## src/rtl/int_mul_seq_if.sv

```systemverilog
// ---------------------------------------------------------------------------
// int_mul_seq_if
// Handshake bundle for the sequential multiplier.
//   in_valid / in_ready : operand handshake (a, b)
//   a, b                : multiplicand / multiplier, width bits
//   out_valid/out_ready : result handshake
//   out                 : low width bits of a*b
// Modports:
//   master : the producer/consumer side (drives operands, accepts results)
//   slave  : the multiplier side
// ---------------------------------------------------------------------------
interface int_mul_seq_if #(
    parameter int width = 32
);
    logic             in_valid;
    logic             in_ready;
    logic [width-1:0] a;
    logic [width-1:0] b;
    logic             out_valid;
    logic             out_ready;
    logic [width-1:0] out;

    modport master (
        output in_valid, a, b, out_ready,
        input  in_ready, out_valid, out
    );

    modport slave (
        input  in_valid, a, b, out_ready,
        output in_ready, out_valid, out
    );
endinterface

```

## src/rtl/int_mul_seq.sv

```systemverilog
// ---------------------------------------------------------------------------
// int_mul_seq
// Sequential shift-and-add multiplier returning the low width bits of a*b
// (same bit pattern for unsigned and two's-complement operands). One
// operation in flight; the running sum is formed by a chunked_add instance.
//
// Ports:
//   clk  : clock, rising edge
//   rst  : asynchronous active-high reset, aborts any operation to IDLE
//   bus  : int_mul_seq_if.slave (in_valid/in_ready/a/b, out_valid/out_ready/out)
//
// Timing: operands accepted on edge T, width BUSY updates on edges
// T+1..T+width, result registered and out_valid raised on edge T+width+1,
// held until out_ready is seen high while out_valid is high.
//
// Optional feature: define INT_MUL_SEQ_EARLY_TERM_EN to leave BUSY as soon
// as the remaining multiplier bits are all zero (result is unchanged).
//
// Also contains chunked_add: a combinational adder built from carry-linked
// chunks; width must be a multiple of chunk_width.
// ---------------------------------------------------------------------------
module chunked_add #(
    parameter int width       = 32,
    parameter int chunk_width = 8
) (
    input  logic [width-1:0] a,
    input  logic [width-1:0] b,
    output logic [width-1:0] out
);
    localparam int N_CHUNKS = width / chunk_width;

    // carry[gi] is the carry into chunk gi; carry-out of the top chunk is dropped
    logic [N_CHUNKS-1:0] carry;
    assign carry[0] = 1'b0;

    for (genvar gi = 0; gi < N_CHUNKS; gi++) begin : g_chunk
        localparam int LO = gi * chunk_width;
        if (gi == N_CHUNKS - 1) begin : g_top
            assign out[LO +: chunk_width] = a[LO +: chunk_width] + b[LO +: chunk_width]
                                            + chunk_width'(carry[gi]);
        end else begin : g_mid
            assign {carry[gi+1], out[LO +: chunk_width]} =
                {1'b0, a[LO +: chunk_width]} + {1'b0, b[LO +: chunk_width]}
                + (chunk_width + 1)'(carry[gi]);
        end
    end
endmodule

module int_mul_seq #(
    parameter int width = 32
) (
    input  logic          clk,
    input  logic          rst,
    int_mul_seq_if.slave  bus
);
    localparam int CNT_W = $clog2(width) + 1;

    typedef enum logic [1:0] {IDLE, BUSY, DONE} state_t;

    state_t           state_reg;
    logic [width-1:0] a_reg;
    logic [width-1:0] b_reg;
    logic [width-1:0] acc_reg;
    logic [CNT_W-1:0] count_reg;
    logic             out_valid_reg;
    logic [width-1:0] out_reg;

    logic [width-1:0] sum_next;
    logic [width-1:0] b_shift_next;
    logic             last_busy;

    chunked_add #(.width(width)) u_add (
        .a   (acc_reg),
        .b   (a_reg),
        .out (sum_next)
    );

    assign b_shift_next = b_reg >> 1;

`ifdef INT_MUL_SEQ_EARLY_TERM_EN
    // Once no multiplier bits remain, further cycles cannot change acc.
    assign last_busy = (count_reg == CNT_W'(width - 1)) || (b_shift_next == '0);
`else
    assign last_busy = (count_reg == CNT_W'(width - 1));
`endif

    assign bus.in_ready  = (state_reg == IDLE);
    assign bus.out_valid = out_valid_reg;
    assign bus.out       = out_reg;

    always_ff @(posedge clk or posedge rst) begin
        if (rst) begin
            state_reg     <= IDLE;
            a_reg         <= '0;
            b_reg         <= '0;
            acc_reg       <= '0;
            count_reg     <= '0;
            out_valid_reg <= 1'b0;
            out_reg       <= '0;
        end else begin
            case (state_reg)
                IDLE: begin
                    if (bus.in_valid) begin
                        a_reg     <= bus.a;
                        b_reg     <= bus.b;
                        acc_reg   <= '0;
                        count_reg <= '0;
                        state_reg <= BUSY;
                    end
                end
                BUSY: begin
                    if (b_reg[0]) begin
                        acc_reg <= sum_next;
                    end
                    a_reg     <= a_reg << 1;
                    b_reg     <= b_shift_next;
                    count_reg <= count_reg + CNT_W'(1);
                    if (last_busy) begin
                        state_reg <= DONE;
                    end
                end
                DONE: begin
                    // First DONE cycle registers the result; afterwards wait
                    // for the consumer with out/out_valid held stable.
                    if (!out_valid_reg) begin
                        out_valid_reg <= 1'b1;
                        out_reg       <= acc_reg;
                    end else if (bus.out_ready) begin
                        out_valid_reg <= 1'b0;
                        state_reg     <= IDLE;
                    end
                end
                default: begin
                    state_reg <= IDLE;
                end
            endcase
        end
    end
endmodule
```

## src/flat_wrapper.sv

```systemverilog
// flat-port wrapper written by rule: the top's interface ports become plain ports
module int_mul_seq_flat 
#(
    parameter int width = 32
)
  (clk, rst, bus_in_valid, bus_a, bus_b, bus_out_ready, bus_in_ready, bus_out_valid, bus_out);
  int_mul_seq_if #(.width(width)) bus_i ();
  input  logic clk;
  input  logic rst;
  input wire logic [$bits(bus_i.in_valid)-1:0] bus_in_valid;
  input wire logic [$bits(bus_i.a)-1:0] bus_a;
  input wire logic [$bits(bus_i.b)-1:0] bus_b;
  input wire logic [$bits(bus_i.out_ready)-1:0] bus_out_ready;
  output wire logic [$bits(bus_i.in_ready)-1:0] bus_in_ready;
  output wire logic [$bits(bus_i.out_valid)-1:0] bus_out_valid;
  output wire logic [$bits(bus_i.out)-1:0] bus_out;
  assign bus_i.in_valid = bus_in_valid;
  assign bus_i.a = bus_a;
  assign bus_i.b = bus_b;
  assign bus_i.out_ready = bus_out_ready;
  assign bus_in_ready = bus_i.in_ready;
  assign bus_out_valid = bus_i.out_valid;
  assign bus_out = bus_i.out;
  int_mul_seq #(.width(width)) u_core (.clk(clk), .rst(rst), .bus(bus_i));
endmodule
```

## config.mk

```make
export PLATFORM = asap7
export DESIGN_NAME = int_mul_seq_flat
export DESIGN_NICKNAME = d
export VERILOG_FILES = /design/src/rtl/int_mul_seq_if.sv /design/src/rtl/int_mul_seq.sv /design/src/flat_wrapper.sv
export SDC_FILE = /design/constraint.sdc
export NUM_CORES = 1
export LEC_CHECK = 0
export ABC_AREA = 1
export BUFFER_PORTS_ARGS = -buffer_cell BUFx2_ASAP7_75t_R
export CAP_MARGIN = 20
export CORE_AREA = 1.5 1.5 14.6 21.3
export CORNER = WC
export DETAILED_ROUTE_END_ITERATION = 16
export DIE_AREA = 0 0 16.1 22.8
export PLACE_DENSITY = 0.74
export RECOVER_POWER = 50
export SETUP_SLACK_MARGIN = 15.0
export SYNTH_ARGS = -nofsm -noshare
export SYNTH_HDL_FRONTEND = slang
export SYNTH_SLANG_ARGS = --single-unit
```

## constraint.sdc

```tcl
# times in ps, capacitances in fF
create_clock -name clk -period 1580 [get_ports clk]
set_input_delay 79 -clock clk [delete_from_list [all_inputs] [get_ports clk]]
set_output_delay 79 -clock clk [all_outputs]
set_load 2 [all_outputs]
```

# Word level (Yosys, flattened, before mapping)
# Cells that the tools add are included.
[totals] register_bits=137 inputBits=68 out_inout_bits=34 word_cells=46
[op_classes] n_addsub=8 eq_ne=8 muxes=16 n_bitwise=1 reduce_logical=6
[ops] operator="one-hot mux 32 bit (2 select lines)" n=3
[ops] operator="2-to-1 mux 32 bit" n=4
[ops] operator="adder 8 x 8 -> 9 bit" n=3
[ops] operator="adder 9 x 1 -> 9 bit" n=2
[ops] operator="one-hot mux 6 bit (2 select lines)" n=1
[ops] operator="adder 8 x 1 -> 8 bit" n=1
[ops] operator="adder 8 bit" n=1
[ops] operator="2-to-1 mux 2 bit" n=4
[ops] operator="adder 6 x 1 -> 6 bit (second input constant)" n=1
[ops] operator="equality test 6 x 5 -> 1 bit (second input constant)" n=1
[ops] operator="2-to-1 mux 6 bit" n=1
[ops] operator="inequality test 2 x 1 -> 1 bit (second input constant)" n=3
[ops] operator="one-hot mux 2 bit (3 select lines)" n=1
[ops] operator="inequality test 2 bit (second input constant)" n=2
[ops] operator="AND reduction 2 bit" n=2
[ops] operator="AND reduction 4 bit" n=1
[ops] operator="AND reduction 3 bit" n=1
[ops] operator="equality test 2 x 1 -> 1 bit (second input constant)" n=1
[ops] operator="equality test 2 bit (second input constant)" n=1
[ops] operator="zero test 2 bit" n=1
[ops] operator="2-to-1 mux 1 bit" n=2
[ops] operator="nonzero test 2 bit" n=1
[ops] operator="inverter 1 bit" n=1

# Depth between registers and ports, before layout
# Gate-level depths: netlist of run 1.
[depth] word_depth=6 depth_mapped=34 ltp_nobuf=34

# Modules after synthesis
# From an unflattened synthesis of run 1, not the netlist that was laid out.
[hier_totals] hier_cells=945 area_unflattened_um2=126.248
[by_module_without_submodules] module="int_mul_seq" n_inst=1 cells_per_inst=735 area_each_um2=104.976 seq_area_each_um2=51.934
[by_module_without_submodules] module="chunked_add" n_inst=1 cells_per_inst=210 area_each_um2=21.272 seq_area_each_um2=0.000

# Worst setup path before layout of run 1
# Ideal clock, no wire load.
[synth_timing] path_type="register to register" from="reg u_core.a_reg[0]" to="reg u_core.acc_reg[28]" setup_ps=41.2 t_arrival_ps=1176.1 required_time_ps=1538.8 path_slack_ps=362.7 stages_incl_launch_ff=32 n_path_buf=0 period_less_slack_ps=1217.3 path_cell_list="DFFASRHQNx1 -> INVx1 -> NAND2x1 -> FAx1 -> AOI21x1 -> AOI21x1 -> INVx1 -> OAI21x1 -> AND2x2 -> OAI22x1 -> FAx1 -> INVx1 -> FAx1 -> OA21x2 -> OAI22x1 -> OAI21x1 -> AND2x2 -> OAI21x1 -> FAx1 -> INVx1 -> FAx1 -> OA21x2 -> OAI22x1 -> OAI21x1 -> AND2x2 -> OAI21x1 -> FAx1 -> FAx1 -> OR2x2 -> AO21x1 -> XOR2x2 -> OAI21x1"
[synth_between] elab_chain_cells=6
[synth_lines] item="start, declared" line="int_mul_seq.sv:61" source="logic [width-1:0] a_reg;"
[synth_lines] item="start signal, assigned" line="int_mul_seq.sv:104" source="a_reg <= bus.a;"
[synth_lines] item="start signal, assigned" line="int_mul_seq.sv:115" source="a_reg <= a_reg << 1;"
[synth_lines] item="adder 8 x 8 -> 9 bit" line="int_mul_seq.sv:43" source="{1'b0, a[LO +: chunk_width]} + {1'b0, b[LO +: chunk_width]}"
[synth_lines] item="adder 9 x 1 -> 9 bit (2 in series)" line="int_mul_seq.sv:44" source="+ (chunk_width + 1)'(carry[gi]);"
[synth_lines] item="adder 8 x 1 -> 8 bit" line="int_mul_seq.sv:40" source="+ chunk_width'(carry[gi]);"
[synth_lines] item="2-to-1 mux 32 bit" line="int_mul_seq.sv:112" source="if (b_reg[0]) begin"
[synth_lines] item="one-hot mux 32 bit (2 select lines)" line="int_mul_seq.sv:101" source="case (state_reg)"
[synth_lines] item="end signal, assigned" line="int_mul_seq.sv:113" source="acc_reg <= sum_next;"
[synth_lines] item="end, declared" line="int_mul_seq.sv:63" source="logic [width-1:0] acc_reg;"
# Every way passes these cells. The select of a mux whose other input is x is not followed.
# A chain may end at the register's enable or synchronous reset.

# Worst setup path after layout of run 1
# Ends and elaborated chain as after synthesis.

==> flow_summary.yaml, run 1 <==
floorplan:
  num_rows: 72
  io_pins: 102
  die_x_um: 16.1
  die-area_um2: 367
  core_um2: 254
  die_h_um: 22.8
  initial_core_util_pct: 44.7
critical_path:
  timing.critical_path.required_ps: 1665
  crit_path_frequent_cell: "FAx1_ASAP7_75t_R"
  critical_path.startpoint_type: "register"
  r2r_slack_ps: 292
  timing.rr.start: "u_core.a_reg[0]$_DFFE_PP0P_"
  worstPathMaxFanout: 3
  timing.setup.critical_path_class: "register to register"
  r2r.worst_path.cells: 31
  cp.arrival_ps: 1373
  crit_path_max_incr_delay_ps: 103
  critical_path.reg2reg.endpoint: "u_core.acc_reg[28]$_DFFE_PP0P_"
  critical-path-slowest-cell: "DFFASRHQNx1_ASAP7_75t_R"
  critPathCaptureType: "register"
grt:
  grt_pass1_vias: 7404
  grt_start_max_net_pins: 72
  wire_length_of_the_first_global_routing_pass_um: 3580
  gr-total-overflow: 0
  grt_util_all_layers_pct: 7.47
route:
  drt_wl_total_um: 2190
  drt_pre_antenna_iters: 3
  avgRoutedWirePerCell_um: 1.79
  drcViolationCount: 0
  route.vias.total: 7632
  ant_nets: 0
  drt-initial-drc-count: 173
  detail_route.vias_per_cell: 6.23
synthesis:
  ys_seq_elements: 137
  async_reset_ff_share_pct: 100
  synth_seq_area_share_pct: 45.7
  share_of_the_synthesized_area_in_the_top_cell_type_pct: 45.7
  yosys-top-cells-area: "DFFASRHQNx1_ASAP7_75t_R, AO21x1_ASAP7_75t_R, NOR2x1_ASAP7_75t_R"
  synth.cells.most_frequent: "DFFASRHQNx1_ASAP7_75t_R, INVx1_ASAP7_75t_R, AO21x1_ASAP7_75t_R"
  post-synth-top-count-cell: "DFFASRHQNx1_ASAP7_75t_R"
  avgSynthCellArea_um2: 0.139
  dominantRegCellSynth: "DFFASRHQNx1_ASAP7_75t_R"
  syn_inst: 819
  synth_cell_area_um2: 114
  post_synth_num_cell_types: 30
  synth.yosys.warnings: 1
  netlist.top_cell.by_area: "DFFASRHQNx1_ASAP7_75t_R"
status:
  violations_in_the_final_reports: "max-capacitance violations, max-slew violations"
  run_status: "finished, violations left"
worst_hold_path:
  hold_start: "bus_b[2]"
  worst_hold_path.endpoint: "u_core.b_reg[2]$_DFFE_PP0P_"
  worst_hold_path_type: "input port to register"
  timing.hold.worst_path_depth: 4
clocking:
  cts_inserted_buffers: 17
  cts.root.buffer_cell: "BUFx4_ASAP7_75t_R"
  cts-htree-levels: 4
  worstSkewPairLatency_ps: 125
  cts_max_path_buffers: 2
  clock_tree_from_tritoncts: "done"
  clkSlewWorstSetupHoldPaths_ps: 23
  tritoncts_num_sinks: 137
  cts_post_setup_buffers_inserted: 0
sta:
  timing.max_slew.rel_slack_pct: -163
  finalHoldViolations: 0
  worst_clock_skew_ps: 7.25
  hold-worst-slack_ps: 9.56
  timing_worst_slew_pin_value_ps: 841
  setup_slack_ps: 292
  grt_setup_unrepaired: "no"
  finalSetupViolCount: 0
  clock.fmax_mhz: 776
  timing_max_transition_violations_final: 63
  post-route-period-util_pct: 81.5
  final.min_clock_period_ps: 1288
  setup-tns-final_ps: 0
cells_and_area:
  fin_util_pct: 53.4
  layoutNonFillerInstCount: 1225
  nets: 1148
  antenna_cells: 0
  ratio_of_cells_with_drive_above_1_in_the_final_layout_pct: 27.7
  synthToLayoutAreaGrowth_pct: 19.5
  finalInstanceArea_um2: 136
job:
  maxCapViolCount: 1
pwr:
  max-vdd-ir-drop_mv: 1.03
  leakage_nw: 1260
  power_after_layout_mw: 0.513
  powerDensity_nw_per_um2: 3780
placed_design:
  instance_area_after_placement_um2: 128
  numPlacedInstances: 1158
  dpl_worst_slack_ps: 293
  place.port_buffers: 101
  post-dp-hpwl_um: 1490
  place.gp.congestion: 0.543
==> area by class of cell <==
type,instances,area [um2]
Clock inverter,4,0.306
Inverter,128,5.66
Tap cell,144,4.20
Multi-Input combinational cell,504,51.9
Clock buffer,26,4.99
Fill cell,1327,118
Tie cell,137,5.99
Sequential cell,137,51.9
Timing Repair Buffer,145,10.7
==> worst max-delay path by stage <==
stage / depth (start not counted) / end / startpoint
6_report: 31 / u_core.acc_reg[28]$_DFFE_PP0P_ / u_core.a_reg[0]$_DFFE_PP0P_
5_1_grt: 33 / u_core.acc_reg[29]$_DFFE_PP0P_ / u_core.a_reg[0]$_DFFE_PP0P_
4_1_cts: 31 / u_core.acc_reg[28]$_DFFE_PP0P_ / u_core.a_reg[0]$_DFFE_PP0P_
3_5_place_dp: 31 / u_core.acc_reg[28]$_DFFE_PP0P_ / u_core.a_reg[0]$_DFFE_PP0P_
3_3_place_gp: 31 / u_core.acc_reg[28]$_DFFE_PP0P_ / u_core.a_reg[0]$_DFFE_PP0P_
2_1_floorplan: 31 / u_core.acc_reg[28]$_DFFE_PP0P_ / u_core.a_reg[0]$_DFFE_PP0P_
==> what timing repair did <==
action	CTS	global route
resized for setup	0	0
hold buffers	31	6
hold endpoints to repair	30	6
==> power by group <==
part | internal (mW) | switching (mW)
Sequential | 0.127 | 0.0305
Clock | 0.0515 | 0.0307
Combinational | 0.137 | 0.136
==> layout by cell type (no fill, tap or decap), drive strengths merged <==
cell / count
OR2: 3
XOR2: 21
OA211: 30
OA21: 6
OAI22: 10
NAND3: 1
AND3: 4
AOI21: 41
INV: 132
AO32: 9
MAJ: 4
AO22: 13
TIEHI: 137
XNOR2: 3
OAI21: 33
NOR2: 82
BUF: 171
AO21: 112
OR3: 3
FA: 10
DFFASRHQN: 137
AND2: 53
NAND2: 66
==> cell families after synthesis <==
family	count (synthesis)	synth area share [%]
AO/OA/AOI/OAI	254	23.6
AND/OR/NAND/NOR	212	16.5
buffers and inverters	177	8.54
flip-flops	137	45.7
XOR/XNOR	24	3.39
adder cells (fa/ha/maj)	14	2.26
other	1	0.0385
==> worst max-delay path: cells and delay by family (launching register included) <==
kind / cells / cell delay [ps]
compound gates: 14 / 408
fa+ha+maj: 7 / 393
simple gates: 5 / 193
buf+inv: 4 / 106
flops: 1 / 103
xor+xnor: 1 / 41
==> metal layers <==
metal  vias to the layer above  GRT usage (%)  routed length (um)
M1                        2970              -                   -
M2                        4261           15.7                 809
M3                         348           15.7                1140
M4                          53           2.34                 171
M5                           0           2.71                  66
M6                           0              0                   0
M7                           -              0                   0
Note: power is estimated with default switching activity, not from simulation.
==> run 2, diff against run 1 <==
Settings changed: ABC_AREA 1 to 0, CORE_AREA 1.5 1.5 14.6 21.3 to 1.5 1.5 14.5 21.1, DIE_AREA 0 0 16.1 22.8 to 0 0 16 22.6.
Clock period 1580 ps to 1230 ps, I/O delays scaled along.
==> run 2 against run 1 <==
  * Critical path type unchanged
  * Maximum frequency is 8.9% lower
  * Power is 36% lower
  * Critical path depth is 1 higher
  * The flow finishes with violations (max-capacitance violations, max-slew violations, negative setup slack)
  * Sequential cell count stayed put
  * Final area is 2.2% higher
  * Clock skew is 0.19 ps higher
  * Global-route usage hardly changed
  * Synthesized area is 1.9% lower
  * Non-clock buffer count is 80 higher
  * Clock power is 30% higher
==> flow_summary.yaml, run 2 <==
worst_hold_path:
  hold_start: "bus_in_valid"
  worst_hold_path_type: "input port to register"
  timing.hold.worst_path_depth: 4
  worst_hold_path.endpoint: "u_core.state_reg[0]$_DFFE_PP0P_"
critical_path:
  critical_path.n_buffers_inverters: 2
  crit_path_max_incr_delay_ps: 92
  timing.critical_path.required_ps: 1320
  critPathTopFamily: "adder cells"
  cp.arrival_ps: 1505
  critical_path.startpoint_type: "register"
  critical_path.reg2reg.endpoint: "u_core.acc_reg[30]$_DFFE_PP0P_"
  critical-path-slowest-cell: "DFFASRHQNx1_ASAP7_75t_R"
  r2r.worst_path.cells: 32
  critPathCaptureType: "register"
  timing.rr.start: "u_core.a_reg[0]$_DFFE_PP0P_"
  timing.setup.critical_path_class: "register to register"
  r2r_slack_ps: -185
  worstPathMaxFanout: 2
  crit_path_frequent_cell: "MAJx2_ASAP7_75t_R"
clocking:
  cts.root.buffer_cell: "BUFx4_ASAP7_75t_R"
  worstSkewPairLatency_ps: 127
  clkSlewWorstSetupHoldPaths_ps: 24
  tritoncts_num_sinks: 137
  clock_tree_from_tritoncts: "done"
  cts_inserted_buffers: 17
  cts_max_path_buffers: 2
  cts-htree-levels: 4
cells_and_area:
  layoutNonFillerInstCount: 1211
  final_cell_mix: "BUFx2_ASAP7_75t_R, DFFASRHQNx1_ASAP7_75t_R, TIEHIx1_ASAP7_75t_R, NAND2x1_ASAP7_75t_R, INVx1_ASAP7_75t_R"
  ratio_of_cells_with_drive_above_1_in_the_final_layout_pct: 41.4
  finalInstanceArea_um2: 139
  fin_util_pct: 55.0
  antenna_cells: 0
  synthToLayoutAreaGrowth_pct: 24.5
  nets: 1132
  layout_commonest_cell: "BUFx2_ASAP7_75t_R"
synthesis:
  synth_seq_area_share_pct: 46.6
  synthAdderAreaFrac_pct: 5.60
  netlist.top_cell.by_area: "DFFASRHQNx1_ASAP7_75t_R"
  post_synth_num_cell_types: 29
  async_reset_ff_share_pct: 100
  synth-compound-area-share_pct: 25.0
  syn_inst: 734
  post_synth_xor_area_fraction_pct: 3.60
  share_of_the_synthesized_area_in_the_top_cell_type_pct: 46.6
  synth.yosys.warnings: 1
  post-synth-top-count-cell: "DFFASRHQNx1_ASAP7_75t_R"
  avgSynthCellArea_um2: 0.152
  yosys.area_share.simple_pct: 11.6
  dominantRegCellSynth: "DFFASRHQNx1_ASAP7_75t_R"
  synth_cell_area_um2: 111
  ys_seq_elements: 137
  synth.cells.most_frequent: "DFFASRHQNx1_ASAP7_75t_R, NAND2x1_ASAP7_75t_R, INVx1_ASAP7_75t_R"
  synth_comb_area_leader: "compound AO/OA/AOI/OAI gates"
  yosys-top-cells-area: "DFFASRHQNx1_ASAP7_75t_R, NAND2x1_ASAP7_75t_R, AOI21x1_ASAP7_75t_R"
sta:
  final.min_clock_period_ps: 1415
  timing.max_slew.rel_slack_pct: -127
  setup_slack_ps: -185
  setup-tns-final_ps: -785
  grt_setup_unrepaired: "yes"
  timing_worst_slew_pin_value_ps: 725
  hold-worst-slack_ps: 9.36
  timing_max_transition_violations_final: 140
  finalHoldViolations: 0
  worst_clock_skew_ps: 7.44
  clock.fmax_mhz: 707
  finalSetupViolCount: 6
  post-route-period-util_pct: 115
grt:
  wire_length_of_the_first_global_routing_pass_um: 3540
  grt_pass1_vias: 7408
  grt_start_max_net_pins: 86
  grt_util_all_layers_pct: 7.49
  gr-total-overflow: 0
floorplan:
  core_um2: 252
  initial_core_util_pct: 44.2
  num_rows: 72
  die_x_um: 16
  die-area_um2: 362
  io_pins: 102
  die_h_um: 22.6
route:
  ant_nets: 0
  drt_wl_total_um: 2180
  drt_pre_antenna_iters: 4
  drt-initial-drc-count: 228
  route.vias.total: 7834
  drcViolationCount: 0
  detail_route.vias_per_cell: 6.47
  avgRoutedWirePerCell_um: 1.80
status:
  run_status: "finished, violations left"
  violations_in_the_final_reports: "max-capacitance violations, max-slew violations, negative setup slack"
pwr:
  max-vdd-ir-drop_mv: 0.705
  powerDensity_nw_per_um2: 2360
  leakage_nw: 1260
  power_after_layout_mw: 0.327
placed_design:
  post-dp-hpwl_um: 1490
  place.port_buffers: 101
  place.gp.congestion: 0.533
  numPlacedInstances: 1091
  instance_area_after_placement_um2: 127
  dpl_worst_slack_ps: -231
job:
  maxCapViolCount: 1
==> run 2: cell count changes after synthesis, sizes merged, moves of 6 or more <==
cell	previous run	this run
AO21	112	19
NOR2	82	4
AND2	53	4
INV	128	81
OA21	6	52
NAND2	66	105
OA211	30	65
MAJ	4	32
AOI21	41	66
BUF	49	60
OAI21	33	23
AND3	4	12
AO32	9	3
==> run 2: worst register-to-register path: cells and delay by family, from the launching register on <==
family | cells | stage delay, ps
AO/OA/AOI/OAI | 5 | 177
adder cells (fa/ha/maj) | 20 | 900
XOR/XNOR | 1 | 45
buffers and inverters | 2 | 60
AND/OR/NAND/NOR | 4 | 104
flip-flops | 1 | 92
==> run 2: where the power goes <==
part           internal, mW  switching [mW]  leakage, nW  total (mW)
registers            0.0999          0.0144          324       0.115
logic                0.0538          0.0506          833       0.105
clock network        0.0648          0.0423          108       0.107
==> run 2: kinds of logic (layout without fill, tap and decap cells) <==
group,count (synthesis),after routing
fa+ha+maj,42,42
buf+inv,141,338
xor+xnor,25,25
compound gates,246,246
flops,137,137
other cells,1,137
simple gates,142,142
==> run 2: repair_timing <==
item | 4_1_cts | 5_1_grt
setup buffers | 9 | 8
hold buffers | 70 | 2
setup endpoints to repair | 7 | 8
gates resized for setup | 2 | 3
pin swaps | 18 | 19
hold endpoints to repair | 117 | 2
==> run 2: per-layer routing <==
layer	vias up	wire [um]	GRT usage (%)
M1	2951	-	-
M2	4439	777	15.3
M3	378	1140	15.9
M4	66	185	2.75
M5	0	75	2.56
M6	0	0	0
M7	-	0	0
==> run 2: worst max-delay path by stage <==
stage,start,end,slack (ps),cells after the start
2_1_floorplan,u_core.a_reg[0]$_DFFE_PP0P_,u_core.acc_reg[30]$_DFFE_PP0P_,-240,32
3_3_place_gp,u_core.a_reg[0]$_DFFE_PP0P_,u_core.acc_reg[30]$_DFFE_PP0P_,-212,32
3_5_place_dp,u_core.a_reg[0]$_DFFE_PP0P_,u_core.acc_reg[30]$_DFFE_PP0P_,-231,32
4_1_cts,u_core.a_reg[0]$_DFFE_PP0P_,u_core.acc_reg[30]$_DFFE_PP0P_,-209,32
5_1_grt,u_core.a_reg[0]$_DFFE_PP0P_,u_core.acc_reg[30]$_DFFE_PP0P_,-230,32
6_report,u_core.a_reg[0]$_DFFE_PP0P_,u_core.acc_reg[30]$_DFFE_PP0P_,-185,32
==> run 2: layout make-up <==
| type | instances | area (um2) |
|---|---|---|
| Timing Repair Buffer | 225 | 16.6 |
| Tie cell | 137 | 5.99 |
| Tap cell | 144 | 4.20 |
| Inverter | 81 | 3.57 |
| Multi-Input combinational cell | 455 | 50.9 |
| Fill cell | 1271 | 113 |
| Sequential cell | 137 | 51.9 |
| Clock buffer | 25 | 4.78 |
| Clock inverter | 7 | 0.627 |
